[src/rtl/carrier_pkg.sv]
// Shared types and constants for the three-phase carrier sequencer.
// The phase offsets describe the ROM's -60 and -120 degree taps.
package carrier_pkg;
    localparam int ACC_WIDTH_DEF  = 32;
    localparam int ADDR_WIDTH_DEF = 16;
    localparam int DATA_WIDTH_DEF = 16;
    localparam int PRE_WIDTH_DEF  = 16;

    localparam int PHASE2_OFFSET = 10923;
    localparam int PHASE3_OFFSET = 21845;

    typedef enum logic [1:0] {
        IDLE  = 2'd0,
        RUN   = 2'd1,
        DRAIN = 2'd2
    } state_t;
endpackage

[src/rtl/tick_gen.sv]
// Prescale counter: asserts tick once every pre+1 enabled cycles.
// The counter is held at zero while disabled or when cleared.
module tick_gen
    import carrier_pkg::*;
#(
    parameter int PRE_WIDTH = PRE_WIDTH_DEF
) (
    input  logic                 clk,
    input  logic                 rst_n,
    input  logic                 en,
    input  logic                 clr,
    input  logic [PRE_WIDTH-1:0] pre,
    output logic                 tick
);
    logic [PRE_WIDTH-1:0] cnt_q, cnt_d;

    always_comb begin
        tick  = en && (cnt_q == pre);
        cnt_d = cnt_q + 1'b1;
        if (!en || clr || tick) begin
            cnt_d = '0;
        end
    end

    always_ff @(posedge clk or negedge rst_n) begin
        if (!rst_n) begin
            cnt_q <= '0;
        end else begin
            cnt_q <= cnt_d;
        end
    end
endmodule

[src/rtl/carrier_sequencer.sv]
// Phase-accumulator sequencer for the shared three-phase carrier ROM.
// Config and stop requests only take effect at accumulator wrap.
module carrier_sequencer
    import carrier_pkg::*;
#(
    parameter int ACC_WIDTH  = ACC_WIDTH_DEF,
    parameter int ADDR_WIDTH = ADDR_WIDTH_DEF,
    parameter int DATA_WIDTH = DATA_WIDTH_DEF,
    parameter int PRE_WIDTH  = PRE_WIDTH_DEF
) (
    input  logic                         clk,
    input  logic                         rst_n,
    input  logic                         cfg_valid,
    output logic                         cfg_ready,
    input  logic [ACC_WIDTH-1:0]         cfg_ftw,
    input  logic [PRE_WIDTH-1:0]         cfg_pre,
    input  logic                         start,
    input  logic                         stop,
    output logic [ADDR_WIDTH-1:0]        rom_addr,
    input  logic signed [DATA_WIDTH-1:0] rom_d1,
    input  logic signed [DATA_WIDTH-1:0] rom_d2,
    input  logic signed [DATA_WIDTH-1:0] rom_d3,
    output logic                         smp_valid,
    output logic signed [DATA_WIDTH-1:0] smp1,
    output logic signed [DATA_WIDTH-1:0] smp2,
    output logic signed [DATA_WIDTH-1:0] smp3,
    output logic                         wrap,
    output logic                         busy
);
    state_t                  state_q, state_d;
    logic [ACC_WIDTH-1:0]    acc_q, acc_d;
    logic [ACC_WIDTH-1:0]    ftw_act_q, ftw_act_d;
    logic [PRE_WIDTH-1:0]    pre_act_q, pre_act_d;
    logic                    pend_q, pend_d;
    logic [ACC_WIDTH-1:0]    pend_ftw_q, pend_ftw_d;
    logic [PRE_WIDTH-1:0]    pend_pre_q, pend_pre_d;
    logic                    wrap_q, wrap_d;
    logic                    tick_dly_q, tick_dly_d;
    logic                    smp_valid_q, smp_valid_d;
    logic signed [DATA_WIDTH-1:0] smp1_q, smp1_d, smp2_q, smp2_d, smp3_q, smp3_d;

    logic                    tick;
    logic                    running;
    logic                    carry_tick;
    logic                    apply;
    logic [ACC_WIDTH:0]      sum;

    assign running = (state_q != IDLE);

    tick_gen #(.PRE_WIDTH(PRE_WIDTH)) u_tick_gen (
        .clk   (clk),
        .rst_n (rst_n),
        .en    (running),
        .clr   (apply),
        .pre   (pre_act_q),
        .tick  (tick)
    );

    always_comb begin
        sum        = {1'b0, acc_q} + {1'b0, ftw_act_q};
        carry_tick = tick && sum[ACC_WIDTH];
        apply      = pend_q && (!running || carry_tick);

        state_d     = state_q;
        acc_d       = acc_q;
        ftw_act_d   = ftw_act_q;
        pre_act_d   = pre_act_q;
        pend_d      = pend_q;
        pend_ftw_d  = pend_ftw_q;
        pend_pre_d  = pend_pre_q;
        wrap_d      = carry_tick;
        tick_dly_d  = tick;
        smp_valid_d = tick_dly_q;
        smp1_d      = smp1_q;
        smp2_d      = smp2_q;
        smp3_d      = smp3_q;

        // A slot can only be accepted while empty, so apply and accept never coincide.
        if (apply) begin
            ftw_act_d = pend_ftw_q;
            pre_act_d = pend_pre_q;
            pend_d    = 1'b0;
        end else if (cfg_valid && !pend_q) begin
            pend_d     = 1'b1;
            pend_ftw_d = cfg_ftw;
            pend_pre_d = cfg_pre;
        end

        if (tick) begin
            acc_d = sum[ACC_WIDTH-1:0];
        end

        // ROM words are combinational from the address, which moved on the previous tick.
        if (tick_dly_q) begin
            smp1_d = rom_d1;
            smp2_d = rom_d2;
            smp3_d = rom_d3;
        end

        case (state_q)
            IDLE: begin
                acc_d = '0;
                if (start) begin
                    state_d = RUN;
                end
            end
            RUN: begin
                if (stop) begin
                    state_d = DRAIN;
                end
            end
            DRAIN: begin
                if (carry_tick) begin
                    state_d = IDLE;
                    acc_d   = '0;
                end else if (ftw_act_q == '0) begin
                    state_d = IDLE;
                end else if (start && !stop) begin
                    state_d = RUN;
                end
            end
            default: state_d = IDLE;
        endcase
    end

    always_ff @(posedge clk or negedge rst_n) begin
        if (!rst_n) begin
            state_q     <= IDLE;
            acc_q       <= '0;
            ftw_act_q   <= '0;
            pre_act_q   <= '0;
            pend_q      <= 1'b0;
            pend_ftw_q  <= '0;
            pend_pre_q  <= '0;
            wrap_q      <= 1'b0;
            tick_dly_q  <= 1'b0;
            smp_valid_q <= 1'b0;
            smp1_q      <= '0;
            smp2_q      <= '0;
            smp3_q      <= '0;
        end else begin
            state_q     <= state_d;
            acc_q       <= acc_d;
            ftw_act_q   <= ftw_act_d;
            pre_act_q   <= pre_act_d;
            pend_q      <= pend_d;
            pend_ftw_q  <= pend_ftw_d;
            pend_pre_q  <= pend_pre_d;
            wrap_q      <= wrap_d;
            tick_dly_q  <= tick_dly_d;
            smp_valid_q <= smp_valid_d;
            smp1_q      <= smp1_d;
            smp2_q      <= smp2_d;
            smp3_q      <= smp3_d;
        end
    end

    assign rom_addr  = acc_q[ACC_WIDTH-1 -: ADDR_WIDTH];
    assign cfg_ready = !pend_q;
    assign busy      = running;
    assign wrap      = wrap_q;
    assign smp_valid = smp_valid_q;
    assign smp1      = smp1_q;
    assign smp2      = smp2_q;
    assign smp3      = smp3_q;
endmodule

[config.mk]
export PLATFORM = ihp-sg13g2
export DESIGN_NAME = carrier_sequencer
export DESIGN_NICKNAME = d
export VERILOG_FILES = /design/src/rtl/carrier_pkg.sv /design/src/rtl/tick_gen.sv /design/src/rtl/carrier_sequencer.sv
export SDC_FILE = /design/constraint.sdc
export NUM_CORES = 1
export LEC_CHECK = 0
export BUFFER_PORTS_ARGS = -buffer_cell sg13g2_buf_2
export CAP_MARGIN = 25
export CORE_AREA = 22 22 204 207
export CTS_BUF_LIST = sg13g2_buf_4 sg13g2_buf_8 sg13g2_buf_16
export DETAILED_ROUTE_END_ITERATION = 7
export DIE_AREA = 0 0 226 229
export HOLD_SLACK_MARGIN = 0.1
export PLACE_DENSITY = 0.82
export SLEW_MARGIN = 20
export SYNTH_ARGS = -nofsm -noshare
export SYNTH_HDL_FRONTEND = slang
export SYNTH_SLANG_ARGS = --single-unit
[constraint.sdc]
create_clock -name clk -period 2.5 [get_ports clk]
set_clock_uncertainty 0.1 [all_clocks]
set_input_delay 0.25 -clock clk [delete_from_list [all_inputs] [get_ports clk]]
set_output_delay 0.25 -clock clk [all_outputs]
set_load 0.1 [all_outputs]
==> results of run 1 <==
## per-stage QoR
| stage | TNS [ns] | hold WS, ns | instance area, um2 | setup WS [ns] |
|---|---|---|---|---|
| global placement | 0 | 0.205 | 20100 | 0.0370 |
| detailed placement | -1.24 | 0.208 | 20100 | -0.0609 |
| floorplan | 0 | 0.0911 | 18900 | 0.239 |
| global route | -1.74 | 0.208 | 23600 | -0.0756 |
| finish | 0 | 0.212 | 23600 | 0.0516 |
| CTS | 0 | 0.162 | 23300 | 0.00452 |
## how the worst min path moves through the flow
stage,startpoint,to,slack [ns],cells after the start
finish,pend_ftw_q[21]$_DFFE_PN0P_,ftw_act_q[21]$_DFFE_PN0P_,0.21,1
global route,cfg_valid,pend_pre_q[6]$_DFFE_PN0P_,0.21,3
CTS,cfg_valid,pend_pre_q[4]$_DFFE_PN0P_,0.16,3
detailed placement,pend_ftw_q[18]$_DFFE_PN0P_,ftw_act_q[18]$_DFFE_PN0P_,0.21,1
global placement,pend_ftw_q[21]$_DFFE_PN0P_,ftw_act_q[21]$_DFFE_PN0P_,0.21,1
floorplan,smp_valid_d$_DFF_PN0_,smp_valid$_DFF_PN0_,0.09,0
## cell type report
cell class	instances	area (um2)	area share, %
clock buffer	49	1500	6.37
clock inverter	6	32.7	0.138
inverter	29	158	0.669
multi-input combinational	657	7970	33.8
sequential	198	9720	41.2
timing repair buffer	393	4220	17.9
## repair_timing
item / 4_1_cts / 5_1_grt
resized for setup: 3 / 29
setup endpoints to repair: 36 / 74
hold buffers: 100 / 0
pin swaps: 4 / 23
setup buffers: 4 / 25
hold endpoints to repair: 99 / 0
## cell families after synthesis
family | share of synthesized area, %
flip-flops | 51.4
multiplexers | 13.8
buffers and inverters | 6.47
XOR/XNOR | 7.69
AND/OR/NAND/NOR | 14.3
AO/OA/AOI/OAI | 6.28
## power breakdown
part,internal (W),switching (W)
Sequential,0.00572,0.000625
Combinational,0.00157,0.00200
Clock,0.00191,0.000998
Total,0.00920,0.00362
## cell usage in the layout, fill, tap and decap left out, types with 3 or more instances in the layout
master	synthesis	routed
a21o_1	14	14
a21oi_1	34	33
a21oi_2	2	3
a221oi_1	15	15
a22oi_1	6	6
and2_1	19	18
and3_1	10	10
and4_1	4	4
buf_1	66	100
buf_16	3	16
buf_2	28	182
buf_4	2	5
buf_8	7	39
dfrbpq_1	198	187
dfrbpq_2	0	11
dlygate4sd3_1	0	100
inv_1	29	35
mux2_1	144	144
nand2_1	45	45
nand2b_1	5	5
nand3_1	22	22
nand3b_1	7	7
nand4_1	23	23
nor2_1	88	88
nor2b_1	6	6
nor3_1	13	13
nor4_1	20	19
o21ai_1	41	41
or2_1	23	22
or3_1	10	10
or4_1	3	3
xnor2_1	53	53
xor2_1	47	47
## metal layers
| layer | global-route usage, % | vias to the layer above | wire, um |
|---|---|---|---|
| Metal5 | 0 | - | 19 |
| Metal4 | 0.832 | 7 | 2970 |
| Metal3 | 14.3 | 391 | 15800 |
| Metal2 | 29.5 | 3975 | 23300 |
| Metal1 | - | 4214 | - |
## registers in the layout, indices dropped and copies added, names as in the netlist
| signal | count |
|---|---|
| pend_q | 1 |
| smp1 | 16 |
| acc_q | 32 |
| smp3 | 16 |
| ftw_act_q | 32 |
| u_tick_gen.cnt_q | 16 |
| smp2 | 16 |
| smp_valid_d | 1 |
| wrap | 1 |
| state_q | 2 |
| pend_ftw_q | 32 |
| pre_act_q | 16 |
| pend_pre_q | 16 |
| smp_valid | 1 |
==> metrics.cfg, run 1 <==
[run_status]
status = finished, violations left
violations = max-fanout violations

[worst_setup_path]
r2r_setup_slack_ns = 0.05
crit_cells = 13
worst-path-buf-inv = 2
timing.rr.end = state_q[1]$_DFFE_PN0P_
r2r_cells = 13
cp_slowest_stage_delay_ns = 0.39
worstPathRequired_ns = 2.65
path_cells = and3_2, a21oi_2, o21ai_1, a221oi_1, buf_1, o21ai_1, a21oi_2, a221oi_1, or3_1, a21oi_2, o21ai_1, o21ai_1, dlygate4sd3_1
cp-end-kind = register
path_class = register to register
startpoint_type = register
crit_family = compound AO/OA/AOI/OAI gates
critPathLaunch = ftw_act_q[1]$_DFFE_PN0P_
cp_slowest_cell = dlygate4sd3_1
crit_end = state_q[1]$_DFFE_PN0P_
r2r_start = ftw_act_q[1]$_DFFE_PN0P_
arrival_ns = 2.60
critPathMostFrequentCell = o21ai_1
cp_max_fo = 5

[floorplanning]
num_tap_cells = 0
die-height_um = 229
io_pins = 169
dieArea_um2 = 51800
row_count = 48
core_area_um2 = 33000
die_w_um = 226
start_util_pct = 57.2

[synth]
synth.distinct_cells = 34
syn_nets = 1091
yosysSeqAreaShare_pct = 51.4
post-synth-top-count-cell = dfrbpq_1
syn_area_um2 = 18900
synth_ff_type = dfrbpq_1
avgSynthCellArea_um2 = 19.1
synth_common_cells = dfrbpq_1 (198), mux2_1 (144), nor2_1 (88)
synth_top_area_share_pct = 51.4
yosysWarnings = 1
ys_ff_latch = 198
netlist_instances = 990
synth_area_leaders = dfrbpq_1 (51%), mux2_1 (14%), xnor2_1 (4.1%)
yosysTopAreaCell = dfrbpq_1

[power_and_ir_drop]
peakVddDrop_uv = 6970
power_density_nw_per_um2 = 543
power.leakage_nw = 798
power.total_w = 0.0128

[placement]
io_buffers = 168
gp_congestion = 0.527
hpwl_um = 27500
place_inst = 1148

[routing]
drt_iter0_drc = 599
routed_wl_um = 42100
post_drt_wl_per_cell_um = 31.6
vias_per_cell = 6.45
ant_nets = 0
drtPass1Iterations = 5
num_vias = 8587
drcViolationCount = 0

[grt]
grt_pass1_vias = 8484
antenna_found_initial = 0
grt_max_degree = 17
grt_pass1_wl_um = 63000
overflow = 0
grt_usage_pct = 10.7

[sta]
hold_violations = 0
clock.fmax_mhz = 408
period_needed_ns = 2.45
finalMaxSlewViolations = 0
finalSetupViolCount = 0
min_period_over_period_pct = 97.9
worstMarginPinSlew_ns = 0.434
drv_fanout = 1
relSlewSlack_pct = 82.7

[cells_and_area]
fill_cells = 1337
drive_gt1_share_pct = 19.7
synthToLayoutAreaGrowth_pct = 25.1
antenna_cells = 0
layout.cells.non_filler = 1332
num-nets-final = 1429
final_core_util_pct = 71.5

[clocking]
cts_root_buf = buf_8
clockBufferDepth = 3
cts_sinks = 198
htree_num_levels = 5
cts-buffers-inserted = 49
cts_tree = built
clk_latency_ns = 0.39
clkTransAtPathRegs_ns = 0.03

[flow_run]
cap_violations = 0

[worst_hold_path]
hold_class = register to register

(Power assumes the default switching activity.)
==> run 2, diff against run 1 <==
==> constraint.sdc (replaced) <==
create_clock -name clk -period 2.7 [get_ports clk]
set_clock_uncertainty 0.1 [all_clocks]
set_input_delay 0.27 -clock clk [delete_from_list [all_inputs] [get_ports clk]]
set_output_delay 0.27 -clock clk [all_outputs]
set_load 0.1 [all_outputs]
==> run 2 against run 1 <==
Against the previous run: the flow still finishes with violations (max-fanout violations); sequential cell count is the same; critical path depth decreased by 1; highest routed layer unchanged; wire length is 4.4% lower; first-iteration DRC count down 11%; largest power group unchanged; clock power fell by 7.9%.
==> metrics.cfg, run 2 (synthesis results as in run 1) <==
[clocking]
clk_latency_ns = 0.38  ; about the same
cts_sinks = 198  ; unchanged
cts-buffers-inserted = 49  ; unchanged
clkTransAtPathRegs_ns = 0.04  ; about the same
cts_tree = built
clockBufferDepth = 3  ; unchanged
cts_root_buf = buf_8
htree_num_levels = 5  ; unchanged

[sta]
fin_tns_setup_ns = 0  ; unchanged
min_period_over_period_pct = 97.1  ; -0.80 points
hold_violations = 0  ; unchanged
relSlewSlack_pct = 71.0  ; -12 points
clock.fmax_mhz = 381  ; -6.6%
drv_fanout = 1  ; unchanged
period_needed_ns = 2.62  ; +0.174 ns
hold_slack_ns = 0.207  ; -0.00493 ns
worstMarginPinSlew_ns = 0.727  ; +0.293 ns
finalSetupViolCount = 0  ; unchanged
finalMaxSlewViolations = 0  ; unchanged

[grt]
overflow = 0  ; unchanged
antenna_found_initial = 0  ; unchanged
grt_pass1_wl_um = 61300  ; -2.8%
grt_pass1_vias = 8392  ; -1.1%
grt_max_degree = 17  ; unchanged
grt_usage_pct = 10.3  ; -0.36 points

[placement]
placed_area_um2 = 20000  ; -0.60%
place_inst = 1138  ; -0.87%
gp_congestion = 0.528  ; +0.13%
hpwl_um = 27300  ; -0.81%
io_buffers = 168  ; unchanged

[floorplanning]
io_pins = 169  ; unchanged
start_util_pct = 57.2  ; unchanged
row_count = 48  ; unchanged
die-height_um = 229  ; unchanged
num_tap_cells = 0  ; unchanged
core_area_um2 = 33000  ; unchanged
dieArea_um2 = 51800  ; unchanged
die_w_um = 226  ; unchanged

[cells_and_area]
drive_gt1_share_pct = 18.4  ; -1.3 points
stdcell_area_um2 = 23300  ; -1.3%
final_common_cell = dfrbpq_1
antenna_cells = 0  ; unchanged
final_cell_mix = dfrbpq_1 (195), buf_2 (177), mux2_1 (144)
layout.cells.non_filler = 1307  ; -1.9%
synthToLayoutAreaGrowth_pct = 23.4
largest_registers = acc_q x32, ftw_act_q x32, pend_ftw_q x32
num-nets-final = 1404  ; -1.7%

[routing]
drtPass1Iterations = 4  ; -1
ant_nets = 0  ; unchanged
routed_wl_um = 40200  ; -4.4%
post_drt_wl_per_cell_um = 30.8  ; -2.6%
drcViolationCount = 0  ; unchanged
vias_per_cell = 6.48  ; +0.58%
drt_iter0_drc = 531  ; -11%
num_vias = 8475  ; -1.3%

[worst_setup_path]
path_cells = or2_1, a21oi_1, a221oi_1, nor3_1, a221oi_1, o21ai_1, o21ai_1, or3_1, a21oi_1, o21ai_1, o21ai_1, dlygate4sd3_1
worst-path-buf-inv = 1  ; -1
critPathMostFrequentCell = o21ai_1
startpoint_type = register
cp_max_fo = 6  ; +1
cp-end-kind = register
worstPathRequired_ns = 2.86  ; +0.21 ns
crit_family = compound AO/OA/AOI/OAI gates
path_class = register to register
cp_slowest_stage_delay_ns = 0.39  ; about the same
cp_slowest_cell = dlygate4sd3_1
arrival_ns = 2.79  ; +0.19 ns

[run_status]
violations = max-fanout violations
status = finished, violations left

[power_and_ir_drop]
peakVddDrop_uv = 7680  ; +10%
power_density_nw_per_um2 = 502  ; -7.6%
power.leakage_nw = 811  ; +1.6%

[flow_run]
cap_violations = 0  ; unchanged

[worst_hold_path]
hold_class = input pin to register

-- run 2: changes by cell type in the layout (fill, tap and decap cells not counted) --
| cell | before | now |
|---|---|---|
| dlygate4sd3_1 | 100 | 101 |
| nor4_1 | 19 | 20 |
| and2_1 | 18 | 19 |
| buf_4 | 5 | 4 |
| buf_8 | 39 | 33 |
| dfrbpq_1 | 187 | 195 |
| dfrbpq_2 | 11 | 3 |
| nor4_2 | 1 | 0 |
| and2_2 | 1 | 0 |
| buf_1 | 100 | 86 |
| buf_2 | 182 | 177 |
-- run 2: repair_timing --
item / in CTS / in global routing
setup endpoints to repair: 8 / 79
hold endpoints to repair: 100 / 0
hold buffers: 101 / 0
setup buffers: 0 / 13
resized for setup: 1 / 11
pin swaps: 0 / 10
-- run 2: cell type report --
class	count	area [um2]
Multi-Input combinational cell	657	7960
Timing Repair Buffer	368	3940
Sequential cell	198	9710
Fill cell	1355	9710
Inverter	29	158
Clock inverter	6	32.7
Clock buffer	49	1500
-- run 2: through the flow --
step                      total power, W  setup slack (ns)  utilization (%)
after global routing              0.0121           -0.0442             70.6
after detailed placement         0.00880           0.00295             60.5
after floorplan                  0.00826             0.439                -
after CTS                         0.0116           0.00131             70.2
after global placement           0.00871             0.155             60.5
final                             0.0117            0.0774             70.6
-- run 2: final timing paths --
path / start / endpoint / slack, ns / cells past startpoint
max: acc_q[6]$_DFF_PN0_ / state_q[0]$_DFFE_PN0P_ / 0.08 / 12
min: cfg_valid / pend_q$_DFFE_PN0P_ / 0.21 / 3
max reg2reg: acc_q[6]$_DFF_PN0_ / state_q[0]$_DFFE_PN0P_ / 0.08 / 12
min reg2reg: pend_pre_q[4]$_DFFE_PN0P_ / pre_act_q[4]$_DFFE_PN0P_ / 0.21 / 1
max in group asynchronous: rst_n / smp2[0]$_DFFE_PN0P_ / 1.21 / 6
min in group asynchronous: rst_n / ftw_act_q[24]$_DFFE_PN0P_ / 0.43 / 2
-- run 2: worst reg2reg max path, stage by stage, from the launching register on --
cell           delay [ns]
dfrbpq_1             0.27
or2_1                0.16
a21oi_1              0.10
a221oi_1             0.23
nor3_1               0.09
a221oi_1             0.22
o21ai_1              0.17
o21ai_1              0.21
or3_1                0.18
a21oi_1              0.11
o21ai_1              0.17
o21ai_1              0.11
dlygate4sd3_1        0.39
-- run 2: power breakdown --
part	switching [W]	internal, W
clock	0.000916	0.00177
combinational	0.00178	0.00134
sequential	0.000593	0.00529
total	0.00329	0.00840
-- run 2: per-layer routing --
metal   GRT usage, %  vias up  share of wire (%)  wire length (um)
Metal5             0        -              0.092                37
Metal4         0.208        4                5.1              2070
Metal3          14.1      378                 38             15300
Metal2          28.8     3937                 57             22800
Metal1             -     4156                  -                 -
==> run 3, diff against run 2 <==
--- a/config.mk
+++ b/config.mk
@@ -7,12 +7,13 @@
 export LEC_CHECK = 0
 export BUFFER_PORTS_ARGS = -buffer_cell sg13g2_buf_2
 export CAP_MARGIN = 25
-export CORE_AREA = 22 22 204 207
+export CORE_AREA = 22 22 228 231
 export CTS_BUF_LIST = sg13g2_buf_4 sg13g2_buf_8 sg13g2_buf_16
 export DETAILED_ROUTE_END_ITERATION = 7
-export DIE_AREA = 0 0 226 229
+export DIE_AREA = 0 0 250 253
 export HOLD_SLACK_MARGIN = 0.1
-export PLACE_DENSITY = 0.82
+export PLACE_DENSITY = 0.66
+export REMOVE_ABC_BUFFERS = 1
 export SLEW_MARGIN = 20
 export SYNTH_ARGS = -nofsm -noshare
 export SYNTH_HDL_FRONTEND = slang
==> run 3 against run 2 <==
Against the previous run: the flow still finishes with violations (max-fanout violations); sequential share of layout area increased by 0.069 points; final area down 0.20%; wire length down 3.2%; register-to-register slack better by 0.08 ns; non-clock buffer count down 5; power down 0.81%; critical path depth stayed put; utilization shrank 16 points; largest cell class unchanged; combinational power shrank 2%.
==> metrics.cfg, run 3 (synthesis results as in run 1) <==
[run_status]
status = finished, violations left
violations = max-fanout violations

[placement]
hpwl_um = 28500  ; +4.3%
io_buffers = 168  ; unchanged
gp_congestion = 0.615  ; +17%
place_inst = 1141  ; +0.26%
dp_slack_ns = 0.0823  ; +0.0794 ns

[clocking]
cts_tree = built
cts_sinks = 198  ; unchanged
clk_latency_ns = 0.37  ; about the same
cts_root_buf = buf_8
clockBufferDepth = 3  ; unchanged
htree_num_levels = 5  ; unchanged
clkTransAtPathRegs_ns = 0.03  ; about the same
cts-buffers-inserted = 49  ; unchanged

[power_and_ir_drop]
power_density_nw_per_um2 = 499  ; -0.60%
power.leakage_nw = 1400  ; +73%
peakVddDrop_uv = 9930  ; +29%

[floorplanning]
core_area_um2 = 42800  ; +30%
dieArea_um2 = 63300  ; +22%
num_tap_cells = 0  ; unchanged
die-height_um = 253  ; +10%
row_count = 55  ; +15%
io_pins = 169  ; unchanged
start_util_pct = 44.1  ; -13 points
die_w_um = 250  ; +11%

[cells_and_area]
synthToLayoutAreaGrowth_pct = 23.2
final_common_cell = dfrbpq_1
layout.cells.non_filler = 1302  ; -0.38%
final_core_util_pct = 54.3  ; -16 points
final_cell_mix = dfrbpq_1 (197), buf_2 (178), mux2_1 (144)
num-nets-final = 1399  ; -0.36%
antenna_cells = 0  ; unchanged
largest_registers = acc_q x32, ftw_act_q x32, pend_ftw_q x32
drive_gt1_share_pct = 18.4  ; about the same

[worst_setup_path]
r2r_start = ftw_act_q[1]$_DFFE_PN0P_
startpoint_type = register
arrival_ns = 2.69  ; -0.10 ns
timing.rr.end = state_q[1]$_DFFE_PN0P_
r2r_setup_slack_ns = 0.16  ; +0.08 ns
cp_max_fo = 5  ; -1
cp-end-kind = register
r2r_cells = 12  ; unchanged
path_class = register to register
worstPathRequired_ns = 2.85  ; about the same

[sta]
finalMaxSlewViolations = 0  ; unchanged
finalWorstSetupSlack_ns = 0.161  ; +0.0840 ns
drv_fanout = 1  ; unchanged
finalSetupViolCount = 0  ; unchanged
worstMarginPinSlew_ns = 0.574  ; -0.152 ns
hold_slack_ns = 0.213  ; +0.00631 ns
clock.fmax_mhz = 394  ; +3.3%
relSlewSlack_pct = 77.1  ; +6.1 points
hold_violations = 0  ; unchanged
fin_tns_setup_ns = 0  ; unchanged
min_period_over_period_pct = 94.0  ; -3.1 points
period_needed_ns = 2.54  ; -0.0840 ns

[grt]
grt_max_degree = 17  ; unchanged
grt_usage_pct = 8.16  ; -2.2 points
grt_pass1_wl_um = 59700  ; -2.5%
antenna_found_initial = 0  ; unchanged
overflow = 0  ; unchanged
grt_pass1_vias = 8411  ; +0.23%

[flow_run]
cap_violations = 0  ; unchanged

[worst_hold_path]
hold_class = register to register
hold_depth = 1  ; -2
worstHoldStart = pend_ftw_q[15]$_DFFE_PN0P_
min_to = ftw_act_q[15]$_DFFE_PN0P_

[routing]
routed_wl_um = 38900  ; -3.2%
drt_iter0_drc = 465  ; -12%
ant_nets = 0  ; unchanged
vias_per_cell = 6.14  ; -5.3%
drtPass1Iterations = 4  ; unchanged
post_drt_wl_per_cell_um = 29.9  ; -2.8%
num_vias = 7994  ; -5.7%
drcViolationCount = 0  ; unchanged

[run 3: cell count changes in the layout (fill, tap and decap cells not counted)]
cell           before  now
dfrbpq_1          195  197
buf_2             177  178
dlygate4sd3_1     101  100
buf_1              86   81
dfrbpq_2            3    1
[run 3: stage by stage]
step / cell area [um2] / power (W)
floorplan: 17800 / 0.00811
global placement: 20000 / 0.00879
detailed placement: 20000 / 0.00883
CTS: 23200 / 0.0116
global route: 23300 / 0.0121
finish: 23300 / 0.0116
[run 3: how the worst max path moves through the flow]
stage,startpoint,to,slack [ns],cells past startpoint
floorplan,acc_q[25]$_DFF_PN0_,ftw_act_q[0]$_DFFE_PN0P_,-1.53,11
global placement,ftw_act_q[0]$_DFFE_PN0P_,pre_act_q[5]$_DFFE_PN0P_,0.15,13
detailed placement,ftw_act_q[0]$_DFFE_PN0P_,pre_act_q[13]$_DFFE_PN0P_,0.08,13
CTS,ftw_act_q[0]$_DFFE_PN0P_,pre_act_q[12]$_DFFE_PN0P_,0.07,13
global route,ftw_act_q[1]$_DFFE_PN0P_,state_q[1]$_DFFE_PN0P_,-0.007,12
finish,ftw_act_q[1]$_DFFE_PN0P_,state_q[1]$_DFFE_PN0P_,0.16,12
[run 3: layout make-up]
type	instances	area [um2]
Clock buffer	49	1500
Fill cell	2239	19600
Clock inverter	6	32.7
Multi-Input combinational cell	657	7960
Timing Repair Buffer	363	3890
Sequential cell	198	9700
Inverter	29	158
[run 3: where the power goes]
group / switching (W) / internal (W)
clock: 0.000902 / 0.00177
combinational: 0.00171 / 0.00135
sequential: 0.000581 / 0.00529
[run 3: per-layer routing]
layer / vias to the layer above / GRT usage, % / wire, um
Metal2: 3663 / 19.6 / 20000
Metal4: 2 / 0.246 / 1190
Metal1: 4154 / - / -
Metal3: 175 / 13.4 / 17700
Metal5: - / 0 / 17
[run 3: critical path, cell delays in order (launching register included)]
cell           delay, ns
dfrbpq_1            0.21
a21o_2              0.16
a21oi_2             0.11
o21ai_1             0.11
a221oi_1            0.27
a221oi_1            0.19
o21ai_1             0.20
o21ai_1             0.14
or3_1               0.23
a21oi_2             0.10
o21ai_1             0.11
o21ai_1             0.10
dlygate4sd3_1       0.38
[run 3: timing repair]
| action | CTS | global route |
|---|---|---|
| endpoints found under the hold margin | 102 | 0 |
| gates resized for setup | 0 | 10 |
| setup buffers | 0 | 6 |
| hold buffers | 100 | 0 |
| endpoints found under the setup margin | 0 | 60 |
